[config.mk]
export PLATFORM = ihp-sg13g2
export DESIGN_NAME = id_ex_reg
export DESIGN_NICKNAME = d
export VERILOG_FILES = /design/src/rtl/cpu_pkg.sv /design/src/rtl/fwd_sel.sv /design/src/rtl/id_ex_reg.sv
export SDC_FILE = /design/constraint.sdc
export NUM_CORES = 1
export LEC_CHECK = 0
export BUFFER_PORTS_ARGS = -buffer_cell sg13g2_buf_2
export CAP_MARGIN = 20
export CELL_PAD_IN_SITES_DETAIL_PLACEMENT = 2
export CELL_PAD_IN_SITES_GLOBAL_PLACEMENT = 2
export CORE_AREA = 20 20 274 277
export DETAILED_ROUTE_END_ITERATION = 10
export DIE_AREA = 0 0 294 297
export PLACE_DENSITY = 0.84
export SKIP_CTS_REPAIR_TIMING = 1
export SLEW_MARGIN = 5
export SYNTH_ARGS = -nofsm -noshare
export SYNTH_HDL_FRONTEND = slang
export SYNTH_SLANG_ARGS = --single-unit
[constraint.sdc]
create_clock -name clk -period 3.1 [get_ports clk]
set_input_delay 0.155 -clock clk [delete_from_list [all_inputs] [get_ports clk]]
set_output_delay 0.155 -clock clk [all_outputs]
set_load 0.01 [all_outputs]
[src/rtl/cpu_pkg.sv]
// Shared CPU pipeline definitions: control-bundle layout, zero-register index,
// and the producer/consumer register match used by forwarding and hazard logic.
package cpu_pkg;

  // Architectural zero register; never written, never forwarded.
  localparam logic [4:0] XZR = 5'd31;

  // Bit positions inside the decoded control bundle.
  localparam int unsigned MemReadBit  = 0;
  localparam int unsigned RegWriteBit = 1;

  localparam int unsigned CtrlDefaultW = 10;

  // Default-width control bundle; wider/narrower builds index by the bit constants.
  typedef struct packed {
    logic [CtrlDefaultW-3:0] other;
    logic                    reg_write;
    logic                    mem_read;
  } ctrl_t;

  // True when an enabled producer writing rd supplies source register rs.
  function automatic logic reg_match(input logic       en,
                                     input logic [4:0] rd,
                                     input logic [4:0] rs);
    return en && (rd != XZR) && (rd == rs);
  endfunction

endpackage

[src/rtl/fwd_sel.sv]
// Operand select for one source register: zero register, then EX/MEM bypass,
// then MEM/WB bypass, then register-file data.
// Config macro: ID_EX_FWD_EN (defined = EX/MEM bypass present).
module fwd_sel
  import cpu_pkg::*;
#(
  parameter int unsigned BITS = 64
) (
  input  logic [4:0]      rs,
  input  logic [BITS-1:0] rf_data,
`ifdef ID_EX_FWD_EN
  input  logic            exmem_we,
  input  logic [4:0]      exmem_rd,
  input  logic [BITS-1:0] exmem_data,
`endif
  input  logic            memwb_we,
  input  logic [4:0]      memwb_rd,
  input  logic [BITS-1:0] memwb_data,
  output logic [BITS-1:0] operand
);

  // Priority chain; the youngest producer wins.
  always_comb begin
    operand = rf_data;
    if (rs == XZR) begin
      operand = '0;
`ifdef ID_EX_FWD_EN
    end else if (reg_match(exmem_we, exmem_rd, rs)) begin
      operand = exmem_data;
`endif
    end else if (reg_match(memwb_we, memwb_rd, rs)) begin
      operand = memwb_data;
    end
  end

endmodule

[src/rtl/id_ex_reg.sv]
// ID/EX pipeline register with operand forwarding, load-use stall detection,
// flush-to-bubble and a saturating bubble counter.
// Config macro: ID_EX_FWD_EN. Undefined: no EX/MEM bypass, so any RAW against
// an EX-stage or EX/MEM-stage register writer stalls instead.
module id_ex_reg
  import cpu_pkg::*;
#(
  parameter int unsigned BITS   = 64,
  parameter int unsigned CTRL_W = 10
) (
  input  logic              clk,
  input  logic              reset_n,
  input  logic              id_valid,
  input  logic [4:0]        id_Rn,
  input  logic [4:0]        id_Rm,
  input  logic [4:0]        id_Rd,
  input  logic [BITS-1:0]   id_imm,
  input  logic [CTRL_W-1:0] id_ctrl,
  input  logic [BITS-1:0]   ReadData1,
  input  logic [BITS-1:0]   ReadData2,
  input  logic              exmem_RegWrite,
  input  logic [4:0]        exmem_Rd,
  input  logic [BITS-1:0]   exmem_result,
  input  logic              memwb_RegWrite,
  input  logic [4:0]        memwb_Rd,
  input  logic [BITS-1:0]   memwb_WriteData,
  input  logic              flush,
  output logic              ex_valid,
  output logic [BITS-1:0]   ex_A,
  output logic [BITS-1:0]   ex_B,
  output logic [BITS-1:0]   ex_imm,
  output logic [4:0]        ex_Rn,
  output logic [4:0]        ex_Rm,
  output logic [4:0]        ex_Rd,
  output logic [CTRL_W-1:0] ex_ctrl,
  output logic              stall,
  output logic [15:0]       bubble_cnt
);

  logic [BITS-1:0] a_sel;
  logic [BITS-1:0] b_sel;
  logic            reads_ex;
  logic            hazard;
  logic            bubble;

`ifndef ID_EX_FWD_EN
  // EX/MEM result has no consumer when its bypass is compiled out.
  logic unused_exmem_result;
  assign unused_exmem_result = ^exmem_result;
`endif

  fwd_sel #(
    .BITS(BITS)
  ) u_fwd_a (
    .rs        (id_Rn),
    .rf_data   (ReadData1),
`ifdef ID_EX_FWD_EN
    .exmem_we  (exmem_RegWrite),
    .exmem_rd  (exmem_Rd),
    .exmem_data(exmem_result),
`endif
    .memwb_we  (memwb_RegWrite),
    .memwb_rd  (memwb_Rd),
    .memwb_data(memwb_WriteData),
    .operand   (a_sel)
  );

  fwd_sel #(
    .BITS(BITS)
  ) u_fwd_b (
    .rs        (id_Rm),
    .rf_data   (ReadData2),
`ifdef ID_EX_FWD_EN
    .exmem_we  (exmem_RegWrite),
    .exmem_rd  (exmem_Rd),
    .exmem_data(exmem_result),
`endif
    .memwb_we  (memwb_RegWrite),
    .memwb_rd  (memwb_Rd),
    .memwb_data(memwb_WriteData),
    .operand   (b_sel)
  );

  // Hazard detection; flush overrides stall, and reset forces stall low.
  always_comb begin
    reads_ex = (ex_Rd != XZR) && ((ex_Rd == id_Rn) || (ex_Rd == id_Rm));
    hazard   = id_valid && ex_valid && ex_ctrl[MemReadBit] && reads_ex;
`ifndef ID_EX_FWD_EN
    hazard   = hazard
             || (id_valid && ex_valid && ex_ctrl[RegWriteBit] && reads_ex)
             || (id_valid && (reg_match(exmem_RegWrite, exmem_Rd, id_Rn)
                           || reg_match(exmem_RegWrite, exmem_Rd, id_Rm)));
`endif
    stall    = hazard && !flush && reset_n;
    bubble   = stall || flush;
  end

  // EX-stage bundle: capture decode fields, or insert a bubble holding data fields.
  always_ff @(posedge clk or negedge reset_n) begin
    if (!reset_n) begin
      ex_valid <= 1'b0;
      ex_ctrl  <= '0;
      ex_A     <= '0;
      ex_B     <= '0;
      ex_imm   <= '0;
      ex_Rn    <= XZR;
      ex_Rm    <= XZR;
      ex_Rd    <= XZR;
    end else if (bubble) begin
      ex_valid <= 1'b0;
      ex_ctrl  <= '0;
    end else begin
      ex_valid <= id_valid;
      // Control is masked so an invalid slot never carries live control bits.
      ex_ctrl  <= id_valid ? id_ctrl : '0;
      ex_A     <= a_sel;
      ex_B     <= b_sel;
      ex_imm   <= id_imm;
      ex_Rn    <= id_Rn;
      ex_Rm    <= id_Rm;
      ex_Rd    <= id_Rd;
    end
  end

  // Saturating count of inserted bubbles.
  always_ff @(posedge clk or negedge reset_n) begin
    if (!reset_n) begin
      bubble_cnt <= '0;
    end else if (bubble && (bubble_cnt != 16'hFFFF)) begin
      bubble_cnt <= bubble_cnt + 16'd1;
    end
  end

endmodule

==> flow_metrics.tcl, run 1 <==
set metrics [dict create \
    yosys-top-cells-area "dfrbpq_1, mux2_1, nand2_1, o21ai_1, buf_8" \
    die_h_um 297 \
    syn_inst 1063 \
    start_util 0.329 \
    cp-startpoint "ex_Rd[2]$_DFFE_PN1N_" \
    n_fill_cell 4155 \
    layout_commonest_cell "buf_2" \
    max_slew_margin 0.663 \
    min_period_over_period 0.650 \
    min-delay-start "id_ctrl[6]" \
    fmax_ghz 0.496 \
    rsz0062_at_grt "false" \
    final.setup.tns_ns 0 \
    firstDrtPassIters 4 \
    hold_class "in -> reg" \
    path_max_fanout 8 \
    fin_skew_ns 0.00922 \
    gp_congestion 0.605 \
    r2r_cells 10 \
    hold_viol_final 0 \
    grt_pass1_wl_mm 94.7 \
    dieArea_mm2 0.0873 \
    layout-drive-gt1-share 0.344 \
    critPathCapture "bubble_cnt[8]$_DFFE_PN0P_" \
    grtUsageTotal 0.0967 \
    overflow 0 \
    switching_share 0.197 \
    multiInputGateArea_mm2 0.00810 \
    clk_path_buf_depth 3 \
    power_frac_seq 0.550 \
    seq_area_mm2 0.0115 \
    fp.dieW_um 294 \
    p_comb_frac 0.124 \
    mappedNetlistArea_mm2 0.0211 \
    ys_seq_area_frac 0.543 \
    pre_cts_ws_ns 0.919 \
    htree_num_levels 3 \
    min_period_ns 2.01 \
    instances_no_fill 1707 \
    cts_tree "built" \
    taps 0 \
    dpl.cell_count 1651 \
    avgSynthCellArea_um2 19.9 \
    tightest_slew_ns 0.845 \
    p_int_mw 6.67 \
    drtAntennaViolNets 0 \
    wl_per_cell_um 40.4 \
    path_class "reg -> reg" \
    io_pins 596 \
    antenna_found_initial 0 \
    root_buffer "buf_8" \
    drc 0 \
    num_rows 67 \
    r2r_slack_ns 1.09 \
    yosysWarnings 1 \
    crit_path_start_kind "flop" \
    synth_top_area_frac 0.543 \
    crit_required_ns 3.26 \
    synth_fp_nets 1424 \
    synth.distinct_cells 25 \
    syn2layout_area_growth_pct 30.6 \
    vdd_drop_max_mv 5.71 \
    p_leak_nw 2450 \
    antenna_cells 0 \
    clock-sinks 234 \
    pwr-share-clk 0.327 \
    slew_violations 0 \
    final_net_count 2067 \
    crit_path_end_kind "flop" \
    status "finished, final reports clean" \
    r2r-end "bubble_cnt[8]$_DFFE_PN0P_" \
    setup_viol 0 \
    final_cell_mix "buf_2, nand2_1, dfrbpq_1" \
    vias_per_cell 5.90 \
    vias 10100 \
    setup_slack_ns 1.09 \
    grt_max_degree 9 \
    clk_latency_ns 0.29 \
    ys_seq_elements 234 \
    critical_path_arrival_ns 2.17 \
    core_area_mm2 0.0642 \
    grt_pass1_vias 11200 \
    fanout_violations 0 \
    hpwl_mm 55.2 \
    p_per_area_mw_per_mm2 302 \
    synth_top_area_cell "dfrbpq_1" \
    power_switching_mw 1.64 \
    path_clk_slew_ns 0.03 \
    r2r-start "ex_Rd[2]$_DFFE_PN1N_" \
    whs_ns 0.0397 \
    timing.max_cap.violations 0 \
    wl_mm 69.0 \
    drt-initial-drc-count 395 \
    cts_buffers 39 \
    portBuffers 531 \
]
-- metrics by stage --
step            util  cell area, um^2  power, mW
2_1_floorplan      -            21100       5.02
3_3_place_gp   0.399            25600       5.55
3_5_place_dp   0.399            25600       5.59
4_1_cts        0.426            27300       8.31
5_1_grt        0.429            27600       8.56
6_report       0.429            27600       8.31
-- cells by family after synthesis --
logic type / count (synthesis) / synth area share
simple gates: 335 / 0.123
xor+xnor: 41 / 0.0282
compound gates: 149 / 0.0643
mux: 196 / 0.169
flops: 234 / 0.543
buf+inv: 108 / 0.0731
-- state kept, by name, indices dropped and copies added (netlist names) --
signal and flops:
ex_valid 1, ex_ctrl 10, ex_Rd 5, ex_B 64, ex_Rm 5, ex_A 64
ex_Rn 5, bubble_cnt 16, ex_imm 64
-- power groups by stage --
stage	registers (mW)	clock network, mW	logic (mW)
after floorplan	4.62	0	0.396
final	4.57	2.71	1.03
after CTS	4.57	2.72	1.02
after global placement	4.57	0	0.976
after global routing	4.59	2.85	1.11
after detailed placement	4.59	0	1.01
-- layer usage --
metal / vias up / part of all wire / wire length, um / global-route usage
Metal1: 5043 / - / - / -
Metal2: 4949 / 0.52 / 36100 / 0.228
Metal3: 71 / 0.46 / 32100 / 0.163
Metal4: 0 / 0.013 / 882 / 0.00204
Metal5: - / 0 / 0 / 0
-- final cells by class --
class | count | share of cell area
multi-input combinational | 721 | 0.294
sequential | 234 | 0.416
timing repair buffer | 691 | 0.224
clock buffer | 42 | 0.0620
inverter | 19 | 0.00375
-- worst max-delay path: stages (launching register included) --
cell	delay [ns]
dfrbpq_1	0.26
xor2_1	0.17
nand3_1	0.12
nor3_1	0.13
o21ai_1	0.10
nand3b_1	0.09
buf_1	0.25
buf_1	0.18
buf_1	0.22
nand4_1	0.19
xnor2_1	0.14
-- Yosys cell counts --
master    instances
buf_8            35
a221oi_1          1
a21oi_1           2
and4_2            1
inv_1            19
nand3_1          17
buf_1            14
and3_2            1
mux2_1          196
nand2_1         276
and4_1            3
dfrbpq_1        234
o21ai_1         146
xnor2_1          27
xor2_1           14
nand4_1           9
nor4_1            3
nand2b_1          3
nor3_1            4
nand3b_1          1
and2_1           16
buf_2            24
buf_16            2
nor2_1            1
buf_4            14
-- how the worst min path moves through the flow --
stage                      endpoint  slack [ns]  cells after the start
3_3_place_gp   ex_A[22]$_DFFE_PN0N_        0.27                      2
3_5_place_dp   ex_A[56]$_DFFE_PN0N_        0.28                      2
2_1_floorplan  ex_Rd[3]$_DFFE_PN1N_        0.24                      1
6_report       ex_ctrl[6]$_DFF_PN0_        0.04                      2
5_1_grt        ex_ctrl[6]$_DFF_PN0_       0.003                      2
4_1_cts        ex_ctrl[2]$_DFF_PN0_       -0.02                      2
No activity file was read; power rests on OpenSTA's default activity.
==> inputs of run 2 (changes only) <==
ABC_AREA = 1   (was default)
CORE_AREA = 20 20 296 299   (was 20 20 274 277)
DIE_AREA = 0 0 316 319   (was 0 0 294 297)
PLACE_DENSITY = 0.74   (was 0.84)
clock period = 1.8 ns   (was 3.1 ns; I/O delays follow)
==> run 2 against run 1 <==
Net effect:
- utilization down 4.5 points
- largest cell class unchanged
- sequential power rose by 72%
- critical path type is now in -> reg
- clock power increased by 74%
- global-route usage down 1.0 points
- synthesized area fell by 3.7%
- sequential share of layout area decreased by 2.4 points
- total power up 75%
- synthesized cell count down 1.2%
- count of clock-buffer cells in the layout unchanged
- final cell count up 5.3%
- via count up 4.9%
- first-iteration DRC count grew 17%
==> flow_metrics.tcl, run 2 <==
set metrics [dict create \
    min_period_over_period 0.938 \
    wl_per_cell_um 41.4 \
    multiInputGateArea_mm2 0.00773 \
    seq_area_mm2 0.0115 \
    fanout_violations 0 \
    min_period_ns 1.69 \
    drtAntennaViolNets 0 \
    setup_viol 0 \
    max_slew_margin 0.848 \
    slowest_stage "dlygate4sd3_1" \
    firstDrtPassIters 4 \
    hold_class "in -> reg" \
    antenna_found_initial 0 \
    dominantRegCellSynth "dfrbpq_1" \
    grt_max_degree 9 \
    root_buffer "buf_8" \
    final_cell_mix "buf_2, dfrbpq_1, mux2_1" \
    p_per_area_mw_per_mm2 498 \
    fmax_ghz 0.592 \
    p_total_mw 14.6 \
    synth_comb_area_leader "multiplexers" \
    clk_path_buf_depth 3 \
    critical_path_arrival_ns 1.87 \
    top_regs "ex_A: 64 flops, ex_B: 64 flops, ex_imm: 64 flops" \
    path_class "in -> reg" \
    path_clk_slew_ns 0.03 \
    drt-initial-drc-count 463 \
    vias_per_cell 5.87 \
    taps 0 \
    synth-compound-area-share 0.124 \
    synth_xor_area_frac 0.0257 \
    syn_inst 1050 \
    fin_util 0.384 \
    cts_tree "built" \
    yosys-top-cells-area "dfrbpq_1, mux2_1, o21ai_1, a21oi_1, buf_1" \
    hold_viol_final 0 \
    fin_skew_ns 0.00633 \
    tightest_slew_ns 0.382 \
    gp_congestion 0.608 \
    synthTopCellsByCount "dfrbpq_1, mux2_1, o21ai_1" \
    yosysWarnings 1 \
    clock-sinks 234 \
    fp.dieW_um 316 \
    layout_commonest_cell "buf_2" \
    start_util 0.267 \
    vdd_drop_max_mv 11.6 \
    crit_chain "dlygate4sd3_1 > buf_2 > xor2_1 > nor2_1 > nand3_1 > nand2_1 > nand2_1 > nand2_1 > nand2_1 > nand2b_1 > buf_8 > buf_2 > buf_1 > mux2_1" \
    synth_top_area_frac 0.564 \
    path_max_fanout 8 \
    antenna_cells 0 \
    synth_simple_gate_area_frac 0.0589 \
    grt_pass1_wl_mm 96.6 \
    io_pins 596 \
    crit_required_ns 1.98 \
    synth_top_area_cell "dfrbpq_1" \
    final_area_mm2 0.0292 \
    timing.max_cap.violations 0 \
    synth.distinct_cells 22 \
    yosysMostFrequentCell "dfrbpq_1" \
    syn2layout_area_growth_pct 43.8 \
    ys_seq_elements 234 \
    final_net_count 2158 \
    hpwl_mm 58.5 \
    grt_pass1_vias 11200 \
    final.setup.tns_ns 0 \
    grtUsageTotal 0.0865 \
    place_area_mm2 0.0260 \
    n_fill_cell 5016 \
    crit_path_start_kind "primary input" \
    ys_seq_area_frac 0.564 \
    vias 10600 \
    cts_buffers 39 \
    synth_mux_area_frac 0.171 \
    clk_latency_ns 0.31 \
    num_rows 73 \
    overflow 0 \
    slew_violations 0 \
    status "finished, final reports clean" \
    mappedNetlistArea_mm2 0.0203 \
    portBuffers 531 \
    p_leak_nw 3120 \
    wl_mm 74.5 \
    drc 0 \
    cp_common_cell "nand2_1" \
    cpPeakStageDelay_ns 0.37 \
    die_h_um 319 \
    synth_fp_nets 1411 \
    htree_num_levels 3 \
    layout-drive-gt1-share 0.357 \
    avgSynthCellArea_um2 19.4 \
    crit_path_end_kind "flop" \
    dieArea_mm2 0.101 \
    core_area_mm2 0.0760 \
    r2r_slack_ns 0.14 \
]
## run 2: metal layers
metal / up-vias / track usage / wire [um]
Metal1: 5268 / - / -
Metal2: 5151 / 0.214 / 41600
Metal3: 135 / 0.138 / 31700
Metal4: 2 / 0.00117 / 1230
Metal5: - / 0 / 6
## run 2: worst paths after layout
kind | end | cells after the start | from
worst max-delay path | ex_imm[35]$_DFFE_PN0N_ | 14 | id_Rm[4]
worst min-delay path | ex_A[49]$_DFFE_PN0N_ | 4 | memwb_WriteData[49]
worst max register to register | ex_imm[35]$_DFFE_PN0N_ | 12 | ex_Rd[0]$_DFFE_PN1N_
worst min register to register | ex_Rm[2]$_DFFE_PN1N_ | 2 | ex_Rm[2]$_DFFE_PN1N_
max in group asynchronous | ex_imm[10]$_DFFE_PN0N_ | 5 | reset_n
min in group asynchronous | ex_B[20]$_DFFE_PN0N_ | 2 | reset_n
## run 2: final cells by class
| cell class | count | area share |
|---|---|---|
| clock buffers | 42 | 0.0585 |
| repair buffers | 790 | 0.268 |
| flip-flops and latches | 234 | 0.392 |
| inverters | 92 | 0.0171 |
| multi-input cells | 640 | 0.264 |
## run 2: metrics by stage
| step | instances | hold slack (ns) | worst slack (ns) |
|---|---|---|---|
| after floorplan | 1050 | 0.172 | 0.136 |
| after global placement | 1663 | 0.233 | -0.0778 |
| after detailed placement | 1663 | 0.237 | -0.146 |
| after CTS | 1705 | -0.103 | 0.120 |
| after global routing | 1798 | 0.0398 | -0.0287 |
| final | 1798 | 0.0777 | 0.112 |
## run 2: worst max-delay path: cells and delay by family
kind | cells | cell delay, ns
XOR/XNOR | 1 | 0.12
AND/OR/NAND/NOR | 7 | 0.46
multiplexers | 1 | 0.23
buffers and inverters | 5 | 0.96
## run 2: logic make-up (layout without fill, tap and decap cells)
family          after synthesis  count (layout)
simple gates                134             134
buf+inv                     176             924
xor+xnor                     36              36
flops                       234             234
mux                         192             192
compound gates              278             278
## run 2: report_power, final
part | total, mW | internal [mW] | switching [mW]
registers | 7.85 | 7.62 | 0.234
clock network | 4.71 | 3.03 | 1.68
logic | 2.01 | 1.06 | 0.952
total | 14.6 | 11.7 | 2.86
==> inputs of run 3 (changes only) <==
CORE_AREA = 20 20 282 285   (was 20 20 296 299)
DIE_AREA = 0 0 302 305   (was 0 0 316 319)
PLACE_DENSITY = 0.78   (was 0.74)
TNS_END_PERCENT = 1   (was default)
clock period = 1.6 ns   (was 1.8 ns; I/O delays follow)
==> run 3 against run 2 <==
Net effect:
- highest routed layer is now Metal4
- count of clock-buffer cells in the layout unchanged
- critical path depth decreased by 4
- hold slack got worse by 0.0070 ns
- largest cell class unchanged
- via count increased by 0.50%
- flip-flop and latch count unchanged
- wire length decreased by 1.2%
- global-route usage increased by 0.73 points
- final area increased by 1.6%
- worst setup slack got worse by 0.067 ns
- clock power increased by 11%
- utilization increased by 5.1 points
- sequential share of layout area decreased by 0.59 points
==> flow_metrics.tcl, run 3 (synthesized netlist as in run 2, its figures left out) <==
set metrics [dict create \
    status "finished, final reports clean" \
    grt_max_degree 9 \
    vias 10600 \
    crit_path_start_kind "primary input" \
    slew_violations 0 \
    portBuffers 531 \
    power_switching_mw 3.19 \
    fp.dieW_um 302 \
    wl_per_cell_um 40.6 \
    setup_slack_ns 0.0447 \
    wl_mm 73.6 \
    layout-drive-gt1-share 0.380 \
    critical_path_arrival_ns 1.74 \
    dpl.cell_count 1679 \
    path_class "in -> reg" \
    num_rows 69 \
    final_cell_mix "buf_2, dfrbpq_1, mux2_1" \
    dieArea_mm2 0.0921 \
    fanout_violations 0 \
    grt_pass1_wl_mm 96.2 \
    clock-sinks 234 \
    rsz0062_at_grt "true" \
    firstDrtPassIters 4 \
    fmax_ghz 0.643 \
    top_regs "ex_A: 64 flops, ex_B: 64 flops, ex_imm: 64 flops" \
    cp-startpoint "id_Rm[3]" \
    grt_pass1_vias 11200 \
    start_util 0.298 \
    crit_path_end_kind "flop" \
    core_area_mm2 0.0682 \
    p_comb_frac 0.145 \
    wl_metal3_mm 30.7 \
    wl_metal4_mm 1.07 \
    final.setup.tns_ns 0 \
    gp_congestion 0.594 \
    syn2layout_area_growth_pct 46.0 \
    min_period_over_period 0.972 \
    p_per_area_mw_per_mm2 553 \
    vias_per_cell 5.85 \
    path_clk_slew_ns 0.03 \
    instances_no_fill 1815 \
    power_frac_seq 0.537 \
    pwr-share-clk 0.318 \
    io_pins 596 \
    final_net_count 2175 \
    p_leak_nw 2620 \
    die_h_um 305 \
    dr.max_layer_used "Metal4" \
    layout_commonest_cell "buf_2" \
    timing.max_cap.violations 0 \
    cts_buffers 39 \
    hold_class "in -> reg" \
    antenna_found_initial 0 \
    overflow 0 \
    tightest_slew_ns 0.274 \
    r2r-start "bubble_cnt[1]$_DFFE_PN0P_" \
    clk_path_buf_depth 3 \
    pre_cts_ws_ns -0.208 \
    crit_required_ns 1.78 \
    antenna_cells 0 \
    switching_share 0.195 \
    hpwl_mm 57.8 \
    hold_viol_final 0 \
    vdd_drop_max_mv 6.03 \
    path_max_fanout 8 \
    root_buffer "buf_8" \
    cts_tree "built" \
    max_slew_margin 0.891 \
    htree_num_levels 3 \
    fin_util 0.435 \
    n_fill_cell 4345 \
    drt-metal2-wl_mm 41.9 \
    grtUsageTotal 0.0938 \
    drc 0 \
    min_period_ns 1.56 \
    min-delay-start "memwb_WriteData[56]" \
    p_int_mw 13.2 \
    drt-initial-drc-count 479 \
    setup_viol 0 \
    fin_skew_ns 0.00896 \
    taps 0 \
    drtAntennaViolNets 0 \
    clk_latency_ns 0.30 \
]
## run 3: cell types whose count changed in the layout (fill, tap and decap cells not counted), moves of 3 or more
cell      change
buf_2        +16
buf_1        -23
dfrbpq_2      +3
buf_8         +8
dfrbpq_1      -3
buf_4        +15
## run 3: through the flow
step,total power [mW],cell area [um^2],hold WS (ns)
after global placement,11.0,26300,0.226
after floorplan,9.72,20300,0.162
final,16.4,29700,0.0707
after global routing,16.9,29700,0.0350
after detailed placement,11.0,26300,0.227
after CTS,16.3,28100,-0.112
## run 3: worst paths after layout
kind                                              to  slack [ns]  cells past startpoint
max                             ex_B[44]$_DFFE_PN0N_        0.04                     10
min                             ex_A[56]$_DFFE_PN0N_        0.07                      4
max reg2reg                bubble_cnt[2]$_DFFE_PN0P_        0.05                     13
min reg2reg                     ex_Rm[4]$_DFFE_PN1N_        0.29                      2
max in group asynchronous     ex_imm[30]$_DFFE_PN0N_        0.80                      5
min in group asynchronous     ex_imm[27]$_DFFE_PN0N_        0.13                      2
## run 3: worst max-delay path, stage by stage
cell           delay (ns)
dlygate4sd3_1        0.38
buf_2                0.14
xor2_1               0.12
nor3_1               0.20
buf_8                0.16
buf_1                0.16
buf_1                0.20
o21ai_1              0.09
a21oi_1              0.10
mux2_1               0.12
## run 3: power groups by stage
stage          Sequential (mW)  Combinational (mW)  Clock (mW)
2_1_floorplan             8.95               0.775           0
3_3_place_gp              8.83                2.14           0
3_5_place_dp              8.85                2.20           0
4_1_cts                   8.81                2.21        5.27
5_1_grt                   8.87                2.55        5.49
6_report                  8.81                2.38        5.23
## run 3: final cells by class
cell class / count / area, um^2 / area share
Inverter: 92 / 503 / 0.0169
Multi-Input combinational cell: 640 / 7750 / 0.261
Timing Repair Buffer: 807 / 8260 / 0.278
Sequential cell: 234 / 11500 / 0.386
Clock buffer: 42 / 1710 / 0.0576
## run 3: layer usage
metal | vias up | GRT usage
Metal5 | - | 0
Metal4 | 0 | 0.000321
Metal3 | 132 | 0.148
Metal2 | 5177 | 0.234
Metal1 | 5300 | -
